[src/rtl/code_event_logger.sv]
// Code event logger: detects changes on an 8-bit code stream and queues
// {code, stamp} events in a show-ahead FIFO with overflow and 0xFF match count.
//
// Ports:
//   clk, rstN            clock, asynchronous active-low reset
//   code_in, enable      sampled code stream and sampling enable
//   clear                synchronous clear of FIFO, flags, counters
//   ev_valid/ev_ready    head-of-FIFO handshake
//   ev_code, ev_stamp    head event contents (zero when empty)
//   full, overflow       FIFO full, sticky drop flag
//   match_cnt            saturating count of pushed 0xFF events
module code_event_logger #(
    parameter int DEPTH = 4
) (
    input  logic       clk,
    input  logic       rstN,
    input  logic [7:0] code_in,
    input  logic       enable,
    input  logic       clear,
    output logic       ev_valid,
    input  logic       ev_ready,
    output logic [7:0] ev_code,
    output logic [7:0] ev_stamp,
    output logic       full,
    output logic       overflow,
    output logic [7:0] match_cnt
);

    localparam int AW = $clog2(DEPTH);
    localparam int CW = AW + 1;

    logic [7:0]    prev_q, prev_d;
    logic [7:0]    stamp_q, stamp_d;
    logic          pend_q, pend_d;
    logic [7:0]    pend_code_q, pend_code_d;
    logic [7:0]    pend_stamp_q, pend_stamp_d;
    logic [15:0]   mem_q [DEPTH];
    logic [15:0]   mem_d [DEPTH];
    logic [AW-1:0] wr_q, wr_d;
    logic [AW-1:0] rd_q, rd_d;
    logic [CW-1:0] cnt_q, cnt_d;
    logic          ovf_q, ovf_d;
    logic [7:0]    match_q, match_d;

    logic          pop;
    logic          det;
    logic          push_ok;
    logic [15:0]   head;

    assign ev_valid  = (cnt_q != '0);
    assign full      = (cnt_q == CW'(DEPTH));
    assign head      = mem_q[rd_q];
    assign ev_code   = ev_valid ? head[15:8] : 8'h00;
    assign ev_stamp  = ev_valid ? head[7:0] : 8'h00;
    assign overflow  = ovf_q;
    assign match_cnt = match_q;

    assign pop     = ev_valid & ev_ready;
    assign det     = enable & ~clear & (code_in != prev_q);
    // Detected events are staged one cycle before entering the FIFO,
    // so a pop in the staging cycle frees room for a full FIFO.
    assign push_ok = pend_q & (~full | pop);

    always_comb begin
        prev_d       = prev_q;
        stamp_d      = stamp_q;
        pend_d       = 1'b0;
        pend_code_d  = code_in;
        pend_stamp_d = stamp_q;
        mem_d        = mem_q;
        wr_d         = wr_q;
        rd_d         = rd_q;
        cnt_d        = cnt_q;
        ovf_d        = ovf_q;
        match_d      = match_q;

        if (clear) begin
            prev_d  = code_in;
            stamp_d = 8'h00;
            wr_d    = '0;
            rd_d    = '0;
            cnt_d   = '0;
            ovf_d   = 1'b0;
            match_d = 8'h00;
        end else begin
            if (enable) begin
                prev_d = code_in;
                if (det) begin
                    stamp_d = 8'h01;
                end else if (stamp_q != 8'hFF) begin
                    stamp_d = stamp_q + 8'd1;
                end
            end
            pend_d = det;

            if (pop) begin
                rd_d = rd_q + AW'(1);
            end
            if (push_ok) begin
                mem_d[wr_q] = {pend_code_q, pend_stamp_q};
                wr_d        = wr_q + AW'(1);
                if (pend_code_q == 8'hFF && match_q != 8'hFF) begin
                    match_d = match_q + 8'd1;
                end
            end
            if (pend_q && !push_ok) begin
                ovf_d = 1'b1;
            end

            if (push_ok && !pop) begin
                cnt_d = cnt_q + CW'(1);
            end else if (pop && !push_ok) begin
                cnt_d = cnt_q - CW'(1);
            end
        end
    end

    always_ff @(posedge clk or negedge rstN) begin
        if (!rstN) begin
            prev_q       <= 8'h00;
            stamp_q      <= 8'h00;
            pend_q       <= 1'b0;
            pend_code_q  <= 8'h00;
            pend_stamp_q <= 8'h00;
            for (int i = 0; i < DEPTH; i++) begin
                mem_q[i] <= 16'h0000;
            end
            wr_q         <= '0;
            rd_q         <= '0;
            cnt_q        <= '0;
            ovf_q        <= 1'b0;
            match_q      <= 8'h00;
        end else begin
            prev_q       <= prev_d;
            stamp_q      <= stamp_d;
            pend_q       <= pend_d;
            pend_code_q  <= pend_code_d;
            pend_stamp_q <= pend_stamp_d;
            mem_q        <= mem_d;
            wr_q         <= wr_d;
            rd_q         <= rd_d;
            cnt_q        <= cnt_d;
            ovf_q        <= ovf_d;
            match_q      <= match_d;
        end
    end

endmodule

[config.mk]
export PLATFORM = ihp-sg13g2
export DESIGN_NAME = code_event_logger
export DESIGN_NICKNAME = d
export VERILOG_FILES = /design/src/rtl/code_event_logger.sv
export SDC_FILE = /design/constraint.sdc
export NUM_CORES = 1
export LEC_CHECK = 0
export BUFFER_PORTS_ARGS = -buffer_cell sg13g2_buf_2
export CAP_MARGIN = 20
export CORE_ASPECT_RATIO = 0.7
export CORE_MARGIN = 20
export CORE_UTILIZATION = 30
export CTS_CLUSTER_DIAMETER = 80
export DETAILED_ROUTE_END_ITERATION = 12
export MAX_ROUTING_LAYER = Metal4
export PLACE_DENSITY_LB_ADDON = 0.05
export REMOVE_ABC_BUFFERS = 1
export SLEW_MARGIN = 5
export SYNTH_ARGS = -nofsm -noshare
export SYNTH_HDL_FRONTEND = slang
export SYNTH_SLANG_ARGS = --single-unit
[constraint.sdc]
create_clock -name clk -period 2.4 [get_ports clk]
set_clock_uncertainty 0.2 [all_clocks]
set_input_delay 0.24 -clock clk [delete_from_list [all_inputs] [get_ports clk]]
set_output_delay 0.24 -clock clk [all_outputs]
set_load 0.05 [all_outputs]
After elaboration in Yosys (flattened, before gate mapping)
Index checks and enable logic that the tools add are counted.
Operators by class
  add/subtract/negate cells: 6
  $lt $le $gt $ge: 3
  equality and inequality tests: 5
  muxes and demuxes: 27
  bitwise operators: 9
  reductions and logical operators: 18
Operator list (count)
  2-to-1 mux 8 bit: 11
  bitwise mux 64 bit: 1
  2-to-1 mux 16 bit: 3
  binary-select mux 16 bit (select 2 bit): 1
  demux 16 bit (select 2 bit): 1
  adder 8 x 1 -> 8 bit (second input constant): 2
  inequality test 8 bit (second input constant): 2
  nonzero test 2 bit: 5
  2-to-1 mux 3 bit: 3
  nonzero test 3 bit: 3
  == test 8 bit (second input constant): 1
  2-to-1 mux 2 bit: 4
  inequality test 8 bit: 1
  >= comparator 3 bit (second input constant): 2
  NOT 2 -> 3 bit: 2
  AND reduction 2 bit: 3
  logical AND 1 bit: 5
  adder 2 x 1 -> 2 bit (second input constant): 2
  bitwise AND 1 bit: 4
  adder 3 x 1 -> 3 bit (second input constant): 1
  == test 3 bit (second input constant): 1
  less-than comparator 3 x 1 -> 1 bit (second input constant): 1
  2-to-1 mux 1 bit: 3
  subtractor 3 x 1 -> 3 bit (second input constant): 1
  3 further kinds: 5
Storage, ports and cells
  register bits after elaboration: 113
  word-level logic and storage cells: 82

Depth between registers and ports, before layout
Gate-level depths: netlist (run 1).
  word-level depth: 9
  mapped depth: 7
  mapped depth without buffers: 5

Worst setup path after synthesis (run 1)
No wires, ideal clock.
  kind: reg-to-output
  start: register rd_q[0]
  end: output ev_code[6]
  arrival: 1.136 ns
  data required time: 1.960 ns
  path slack: 0.824 ns
  cell stages (with the launch flop): 5
  path buffers: 2
  cells stage by stage: dfrbpq_1 buf_2 buf_2 mux4_1 nor2b_1
Between the ends
  word-level cells in the longest chain between the ends: 5
RTL lines
  from (decl): RTL line 40  | logic [AW-1:0] rd_q, rd_d;
  from (signal assigned): RTL line 141  | rd_q <= rd_d;
  NOT 2 -> 3 bit (not written as such): RTL line 52  | assign head = mem_q[rd_q];
  binary-select mux 16 bit (select 2 bit): RTL line 52
  2-to-1 mux 16 bit (not written as such) (2 in a row): RTL line 52
  2-to-1 mux 8 bit: RTL line 53  | assign ev_code = ev_valid ? head[15:8] : 8'h00;
  to (decl): RTL line 22  | output logic [7:0] ev_code,
Every way passes these cells. The select of a mux whose other input is x is not followed.

Final worst setup path (run 1)
  start: register cnt_q[0]
  end: output ev_stamp[1]
Between the ends
  word-level cells in the longest chain between the ends: 2
RTL lines
  from (decl): RTL line 41  | logic [CW-1:0] cnt_q, cnt_d;
  from (signal assigned): RTL line 142  | cnt_q <= cnt_d;
  nonzero test 3 bit: RTL line 50  | assign ev_valid = (cnt_q != '0);
  2-to-1 mux 8 bit: RTL line 54  | assign ev_stamp = ev_valid ? head[7:0] : 8'h00;
  to (decl): RTL line 23  | output logic [7:0] ev_stamp,
Every way passes these cells.

==> results of run 1 <==
stage by stage:
stage / power [µW] / std cells / hold slack (ps) / setup WS [ps]
3_3_place_gp: 3090 / 437 / 11.6 / 538
2_1_floorplan: 2980 / 355 / 2.67 / 253
3_5_place_dp: 3090 / 437 / 9.30 / 572
5_1_grt: 6020 / 513 / 23.4 / 229
6_report: 5840 / 513 / 14.1 / 414
4_1_cts: 5880 / 513 / 13.7 / 329
power by group through the flow:
stage          Combinational, µW  Clock [µW]  Sequential [µW]
2_1_floorplan                202           0             2770
3_3_place_gp                 295           0             2790
3_5_place_dp                 296           0             2790
4_1_cts                      309        2800             2780
5_1_grt                      329        2910             2790
6_report                     303        2760             2770
path summary, 6_finish.rpt:
path,start,endpoint
worst max-delay path,cnt_q[0],ev_stamp[1]
worst min register to register,pend_stamp_d[7],pend_stamp_q[7]
worst max register to register,cnt_q[0],mem_q[20]
worst min-delay path,pend_stamp_d[7],pend_stamp_q[7]
min in group asynchronous,rstN,mem_q[4]
max in group asynchronous,rstN,mem_q[25]
repair_timing:
action                    CTS  global route
hold buffers               12             0
resized for setup           0             0
hold endpoints to repair   23             0
cell families (layout without fill, tap and decap cells):
| kind of cell | Yosys count | count (layout) | synth area share |
|---|---|---|---|
| DFF | 113 | 113 | 0.596 |
| muxes | 90 | 90 | 0.210 |
| and+or+nand+nor | 90 | 90 | 0.0887 |
| buffers and inverters | 37 | 171 | 0.0440 |
| AOI/OAI and AO/OA | 33 | 33 | 0.0359 |
| xor gates and xnor gates | 16 | 16 | 0.0250 |
flip-flops by register name, indices dropped and copies added (netlist names):
signal	flops
cnt_q	3
match_cnt	8
mem_q	64
overflow	1
pend_code_q	8
pend_q	1
pend_stamp_d	8
pend_stamp_q	8
prev_q	8
rd_q	2
wr_q	2
worst reg2reg max path, delay by kind of cell, from the launching register on:
| kind | cells | stage delay [ps] |
|---|---|---|
| AOI/OAI and AO/OA | 1 | 110 |
| DFF | 1 | 260 |
| and+or+nand+nor | 2 | 640 |
| buffers and inverters | 1 | 300 |
| muxes | 1 | 180 |
area by class of cell:
type / instances / area (µm²) / area share
clock inverter: 15 / 81.6 / 0.00716
timing repair buffer: 94 / 875 / 0.0766
clock buffer: 49 / 1500 / 0.132
sequential: 113 / 5540 / 0.485
multi-input combinational: 229 / 3340 / 0.293
inverter: 13 / 72.6 / 0.00636
cell usage after synthesis:
| master | number | area (µm²) |
|---|---|---|
| dfrbpq_1 | 113 | 5540 |
| mux2_1 | 74 | 1340 |
| nor2b_1 | 20 | 181 |
| nor2_1 | 19 | 138 |
| mux4_1 | 16 | 610 |
| o21ai_1 | 15 | 136 |
| nand4_1 | 13 | 142 |
| inv_1 | 12 | 65.3 |
| xnor2_1 | 12 | 174 |
| a21oi_1 | 10 | 90.7 |
| buf_1 | 9 | 65.3 |
| nand3_1 | 9 | 81.6 |
| nand2_1 | 7 | 50.8 |
| nor3_1 | 7 | 63.5 |
| buf_4 | 6 | 87.1 |
| buf_2 | 5 | 45.4 |
| a221oi_1 | 4 | 58.1 |
| xor2_1 | 4 | 58.1 |
| and2_1 | 3 | 27.2 |
| nor4_1 | 3 | 32.7 |
| a22oi_1 | 2 | 21.7 |
| and3_1 | 2 | 25.4 |
| buf_16 | 2 | 90.7 |
| buf_8 | 2 | 47.2 |
| nor2_2 | 2 | 21.8 |
| a21o_1 | 1 | 12.7 |
| a21oi_2 | 1 | 14.5 |
| and4_1 | 1 | 14.5 |
| inv_2 | 1 | 7.26 |
| nand2b_1 | 1 | 9.07 |
| nor2b_2 | 1 | 12.7 |
| or2_1 | 1 | 9.07 |
| or4_1 | 1 | 14.5 |
layer usage:
layer | up-vias | part of all wire | track usage
Metal1 | 1733 | - | -
Metal2 | 1547 | 0.49 | 0.113
Metal3 | 18 | 0.51 | 0.0918
Metal4 | 0 | 0.0046 | 0
Metal5 | - | 0 | -
==> metrics.md, run 1 <==
| Metric | Value |
|---|---|
| Post-route ant nets | 0 |
| Die width | 250 µm |
| Initial antenna violation count | 0 |
| Vias in the first global route | roughly 3800 |
| Clock buffer depth | 3 |
| Buf/Inv on CP | 4 |
| Required @ worst endpoint | around 2000 ps |
| R2R setup slack | approximately 600 ps |
| Final nets | 513 |
| P_leak | approximately 1.3 µW |
| Cell count after synthesis | about 380 |
| Classification of the worst setup path | reg -> out |
| Metal3 WL post-DR | between 8 and 9 mm |
| CTS Sinks | about 110 |
| Final period util | 0.827 |
| Switching power | 955 µW |
| RSZ-0062 raised after global routing | no |
| Slew Viols, Final | 0 |
| Critical path startpoint category | flop |
| # Taps | 0 |
| Post-CTS setup buffer count | 0 |
| Worst-path fanout max | 8 |
| Starting density of the core | 0.308 |
| Fin util | 0.379 |
| Max_slew headroom | 0.760 |
| Sw Ratio | 0.164 |
| Worst reg2reg path depth | 5 |
| Fraction of layout cells with a size suffix above 1 | 0.189 |
| Final Hold Fails | 0 |
| Vias | between 3000 and 4000 |
| Seq pwr share | 0.475 |
| Synth warn | 1 |
| Post-route cell area | 0.0114 mm² |
| Minimum clock period | 1990 ps |
| Metal4 routed WL | approximately 80 µm |
| Max stage delay on crit path | between 200 and 250 ps |
| Count of cell types in the netlist | 33 |
| First-pass GRT wire length | 27.0 mm |
| N_diodes | 0 |
| Crit path max-delay cell type | dfrbpq_1 |
| Seq/Total Area, Yosys | 0.596 |
| Int Pwr | between 4000 and 5000 µW |
| Peak VDD IR | between 0.003 and 0.004 V |
| Cell row count | 38 |
| Gate power share | 0.052 |
| Hold WC Path Type | reg -> reg |
| Largest net degree at the start of global routing | 17 |
| Status | finished, violations left |
| Fmax | between 500 and 600 MHz |
| Worst skew pair latency | ~360 ps |
| Cell count along the critical path | 6 |
| Flops & latches, synth | roughly 110 |
| Placer Congestion | 0.583 |
| Mean post-synth cell area | 24.5 µm² |
| Avg WL per Cell | ~34 µm |
| Metal2 WL | approximately 8.5 mm |
| P&R area growth vs syn | 22.9% |
| Post-DP HPWL | between 10 and 15 mm |
| Placed Area | between 0.009 and 0.01 mm² |
| # fillers | about 1800 |
| I/O Pins | 40 |
| Worst slew pin tran | around 600 ps |
| Worst path cell trace | nor3_1 -> buf_1 -> buf_2 -> buf_1 -> nor2b_1 -> buf_2 |
| Pwr dens | 511 mW/mm² |
| Max-cap violations | 0 |
| Final setup fails | 0 |
| Clock transition at the registers of the reported paths | approximately 20 ps |
| Total Routing Usage GR | 0.0702 |
| Area of the mapped netlist | just over 0.009 mm² |
| Critical Path Sink Type | primary output |
| H-tree depth | 5 |
| Port bufs | 39 |
| CP Data Arrival Time | ~1600 ps |
| TNS Setup | 0 ps |
| Drt drc | 0 |
| Most common cell after layout, fill and taps aside | dfrbpq_1 |
| Total core area | roughly 0.030 mm² |
| CTS Buf Count | 49 |
| Remaining Overflow, GRT | 0 |
| Power share of the clock group | 0.473 |
| Most frequent cells in the layout | dfrbpq_1 (113), mux2_1 (74), buf_2 (42) |
| Die area | 0.0469 mm² |
| Drt pass-1 iters | 4 |
| Violated checks | fanout limit |
| Drt first-iter violations | between 100 and 150 |
| Cell family contributing the most delay on the critical path | buffers and inverters |
| Root Driver | buf_8 |
| DRT Wirelength | about 17 mm |
| Vias per inst | approximately 6.4 |
| Die Ht | about 190 µm |
| Hold Path Depth | 0 |
| CTS tree | built |
| Pins over their fanout limit | 1 |
Note: power is estimated with default switching activity, not from simulation.
==> run 2, diff against run 1 <==
==> constraint.sdc (replaced) <==
create_clock -name clk -period 1.92 [get_ports clk]
set_clock_uncertainty 0.2 [all_clocks]
set_input_delay 0.192 -clock clk [delete_from_list [all_inputs] [get_ports clk]]
set_output_delay 0.192 -clock clk [all_outputs]
set_load 0.05 [all_outputs]
==> run 2 against run 1 <==
The run still ends with fanout limit unresolved. Flip-flop and latch count is the same. Total power grew 25%. Via count shrank 0.30%. Largest power group unchanged.
==> metrics.md, run 2 (synthesized netlist as in run 1, its figures left out) <==
| Metric | Value |
|---|---|
| Status | finished, violations left |
| Violated checks | fanout limit |
| Drt first-iter violations | 112 |
| Pins over their fanout limit | 1 |
| Drt pass-1 iters | 4 |
| Port bufs | 39 |
| N_diodes | 0 |
| Critical path startpoint category | flop |
| DRT Wirelength | roughly 18 mm |
| RSZ-0062 raised after global routing | no |
| PnR Total Power | roughly 7300 µW |
| Clock buffer depth | 3 |
| Largest net degree at the start of global routing | 17 |
| Total core area | about 0.03 mm² |
| Starting density of the core | 0.308 |
| Fin util | 0.380 |
| Most common cell after layout, fill and taps aside | dfrbpq_1 |
| Avg WL per Cell | 34.0 µm |
| Die width | 250 µm |
| Required @ worst endpoint | about 1500 ps |
| Initial antenna violation count | 0 |
| Slew Viols, Final | 0 |
| Most flop-heavy register | mem_q |
| Remaining Overflow, GRT | 0 |
| CTS tree | built |
| Final setup fails | 0 |
| Max reg flops | 64 |
| Fraction of layout cells with a size suffix above 1 | 0.196 |
| Drt drc | 0 |
| CTS Buf Count | 49 |
| H-tree depth | 5 |
| CTS Sinks | around 110 |
| Placer Congestion | between 0.5 and 0.6 |
| CP Data Arrival Time | roughly 1400 ps |
| Vias in the first global route | 3752 |
| Worst slew pin tran | approximately 340 ps |
| P_leak | 1.25 µW |
| Classification of the worst setup path | reg -> out |
| Final Hold Fails | 0 |
| Fmax | 576 MHz |
| Hold WS | approximately 22 ps |
| Total Routing Usage GR | 0.0704 |
| Worst skew pair latency | 360 ps |
| Clock transition at the registers of the reported paths | about 20 ps |
| Max_slew headroom | 0.864 |
| Die Ht | roughly 190 µm |
| Cell row count | 38 |
| Vias per inst | about 6.4 |
| Vias | around 3300 |
| Post-DP HPWL | around 12 mm |
| # Taps | 0 |
| Die area | about 0.047 mm² |
| Critical Path Sink Type | primary output |
| Final nets | between 500 and 600 |
| Final period util | 0.905 |
| P&R area growth vs syn | 23.3% |
| Pwr dens | ~640 mW/mm² |
| Max-cap violations | 0 |
| Hold WC Path Type | reg -> reg |
| Root Driver | buf_8 |
| Peak VDD IR | 0.00778 V |
| First-pass GRT wire length | 27.0 mm |
| Minimum clock period | ~1700 ps |
| I/O Pins | 40 |
| Most frequent cells in the layout | dfrbpq_1 (112), mux2_1 (74), buf_2 (44) |
| Post-route ant nets | 0 |
| Worst-path fanout max | 8 |
-- run 2: layout make-up --
| type | count | area, µm² |
|---|---|---|
| timing repair buffer | 96 | 909 |
| clock buffer | 49 | 1500 |
| multi-input combinational | 229 | 3340 |
| clock inverter | 15 | 81.6 |
| sequential | 113 | 5540 |
| inverter | 13 | 72.6 |
| fill | 1826 | 18700 |
-- run 2: repair_timing --
item	CTS	global route
setup buffers	0	0
hold buffers	12	0
setup endpoints to repair	0	8
resized for setup	0	1
hold endpoints to repair	28	0
-- run 2: critical path, stage by stage, from the launching register on --
cell and delay, ps:
dfrbpq_2 310, buf_1 200, mux4_1 260, nor2b_1 70, buf_2 130
-- run 2: final timing paths --
path,start,end,slack [ps],cells after the start
worst min-delay path,pend_stamp_d[7],pend_stamp_q[7],20,0
max in group asynchronous,rstN,mem_q[0],770,4
worst min register to register,pend_stamp_d[7],pend_stamp_q[7],20,0
worst max-delay path,rd_q[0],ev_code[7],180,4
worst max register to register,cnt_q[0],mem_q[55],380,5
min in group asynchronous,rstN,mem_q[38],220,2
-- run 2: layer usage --
layer	GRT usage	vias to the layer above	routed length (µm)
Metal1	-	1738	-
Metal5	-	-	0
Metal4	0	0	42
Metal3	0.0927	12	8740
Metal2	0.113	1538	8740
-- run 2: report_power, final --
group          internal [µW]  total (µW)  switching [µW]
Sequential              3390        3470            74.0
Combinational            223         383             159
Clock                   2490        3450             964
Total                   6100        7300            1200
-- run 2: through the flow --
| step | setup WS, ps | TNS, ps | std cells | area [µm²] |
|---|---|---|---|---|
| finish | 183 | 0 | 515 | 11400 |
| global route | 41.8 | 0 | 515 | 11400 |
| CTS | 13.3 | 0 | 515 | 11400 |
| detailed placement | 367 | 0 | 439 | 9660 |
| global placement | 383 | 0 | 439 | 9660 |
| floorplan | -227 | -3630 | 355 | 8950 |
==> run 3, diff against run 2 <==
--- a/config.mk
+++ b/config.mk
@@ -9,7 +9,7 @@
 export CAP_MARGIN = 20
 export CORE_ASPECT_RATIO = 0.7
 export CORE_MARGIN = 20
-export CORE_UTILIZATION = 30
+export CORE_UTILIZATION = 40
 export CTS_CLUSTER_DIAMETER = 80
 export DETAILED_ROUTE_END_ITERATION = 12
 export MAX_ROUTING_LAYER = Metal4
==> run 3 against run 2 <==
The run still ends with fanout limit unresolved. Sequential share of layout area is 0.18 points lower. Final cell count is 0.58% higher. Routed wire length is 7.6% lower. Maximum frequency is 4.1% lower. Combinational power hardly changed.
==> metrics.md, run 3 (synthesized netlist as in run 1, its figures left out) <==
| Metric | Value |
|---|---|
| Worst skew pair latency | 360 ps |
| Worst path cell trace | buf_1 -> mux4_1 -> nor2b_1 -> buf_2 |
| Final setup fails | 0 |
| Critical path startpoint category | flop |
| DRT Wirelength | 16.2 mm |
| Total Routing Usage GR | 0.0831 |
| Max-cap violations | 0 |
| Final cell count without fillers | a little over 500 |
| DP Cell Count | between 400 and 500 |
| Pins over their fanout limit | 1 |
| Fmax | 552 MHz |
| CP Data Arrival Time | around 1400 ps |
| Peak VDD IR | ~0.0054 V |
| Max stage delay on crit path | around 320 ps |
| Cell family contributing the most delay on the critical path | buffers and inverters |
| Initial antenna violation count | 0 |
| Largest net degree at the start of global routing | 17 |
| Vias | 3246 |
| First-pass GRT wire length | ~25 mm |
| CTS Buf Count | 49 |
| Final Hold Fails | 0 |
| Fraction of layout cells with a size suffix above 1 | 0.197 |
| N_diodes | 0 |
| Clock buffer depth | 3 |
| Status | finished, violations left |
| Die width | ~220 µm |
| PnR Total Power | about 7300 µW |
| Port bufs | 39 |
| # Taps | 0 |
| Vias in the first global route | 3696 |
| Violated checks | fanout limit |
| I/O Pins | 40 |
| P_leak | 0.793 µW |
| Cell row count | 33 |
| Slew Viols, Final | 0 |
| Post-route ant nets | 0 |
| Die area | 0.0372 mm² |
| Starting density of the core | 0.409 |
| P&R area growth vs syn | 23.7% |
| Placer Congestion | 0.592 |
| Most common cell after layout, fill and taps aside | dfrbpq_1 |
| Drt pass-1 iters | 4 |
| Most frequent cells in the layout | dfrbpq_1 (113), mux2_1 (74), buf_2 (45) |
| Pwr dens | between 600 and 700 mW/mm² |
| Required @ worst endpoint | roughly 1500 ps |
| Minimum clock period | 1810 ps |
| Worst slew pin tran | ~540 ps |
| Final nets | about 520 |
| Remaining Overflow, GRT | 0 |
| Worst-path fanout max | 6 |
| Die Ht | roughly 170 µm |
| Total core area | roughly 0.023 mm² |
| CTS Sinks | 113 |
| Root Driver | buf_8 |
| Post-DP HPWL | ~12 mm |
| Vias per inst | about 6.3 |
| Buf/Inv on CP | 2 |
| Clock transition at the registers of the reported paths | about 20 ps |
| Drt first-iter violations | 94 |
| Avg WL per Cell | ~31 µm |
| RSZ-0062 raised after global routing | no |
| Hold WC Path Type | reg -> reg |
| Classification of the worst setup path | reg -> out |
| Final period util | 0.944 |
| Max reg flops | 64 |
| Critical Path Sink Type | primary output |
| Most flop-heavy register | mem_q |
| Post-CTS setup buffer count | 0 |
| H-tree depth | 5 |
| CTS tree | built |
| Crit path max-delay cell type | dfrbpq_1 |
| Drt drc | 0 |
| Max_slew headroom | 0.785 |
==> run 3: repair_timing <==
action	CTS	global route
endpoints found under the setup margin	0	14
gates resized for setup	0	3
hold buffers	12	0
hold endpoints to repair	39	0
==> run 3: area by class of cell <==
cell class | instances | area [µm²]
Clock inverter | 15 | 81.6
Timing Repair Buffer | 99 | 949
Inverter | 13 | 72.6
Fill cell | 1217 | 11200
Sequential cell | 113 | 5540
Clock buffer | 49 | 1500
Multi-Input combinational cell | 229 | 3340
==> run 3: path summary, 6_finish.rpt <==
kind	cells past startpoint	start	endpoint	slack [ps]
max in group asynchronous	4	rstN	prev_q[4]	770
max	4	rd_q[0]	ev_code[3]	110
min reg2reg	0	pend_stamp_d[7]	pend_stamp_q[7]	30
max reg2reg	5	cnt_q[0]	mem_q[53]	290
min	0	pend_stamp_d[7]	pend_stamp_q[7]	30
min in group asynchronous	2	rstN	match_cnt[2]	230
==> run 3: routing by layer <==
metal   vias to the layer above  GRT usage  wire length, µm
Metal1                     1738          -                -
Metal2                     1486      0.133             7980
Metal3                       22      0.110             8040
Metal4                        0          0              159
Metal5                        -          -                0
==> run 3: power breakdown <==
part	switching, µW	internal [µW]
sequential	72.0	3390
clock	949	2490
combinational	156	226
==> run 3: worst reg2reg max path, stage by stage, from the launching register on <==
cell      delay [ps]
dfrbpq_1         260
nor2_2           110
a21o_1           150
nor4_1           430
buf_8            210
mux2_1           160
==> run 3: stage by stage <==
stage | hold slack, ps | setup TNS, ps | worst slack, ps | instance area, µm² | util
finish | 28.5 | 0 | 108 | 11500 | 0.506
global route | 39.6 | 0 | 8.04 | 11500 | 0.506
CTS | 30.8 | 0 | 15.7 | 11500 | 0.506
detailed placement | 24.2 | 0 | 309 | 9700 | 0.427
global placement | 20.5 | 0 | 354 | 9700 | 0.427
floorplan | 2.67 | -3630 | -227 | 8950 | -
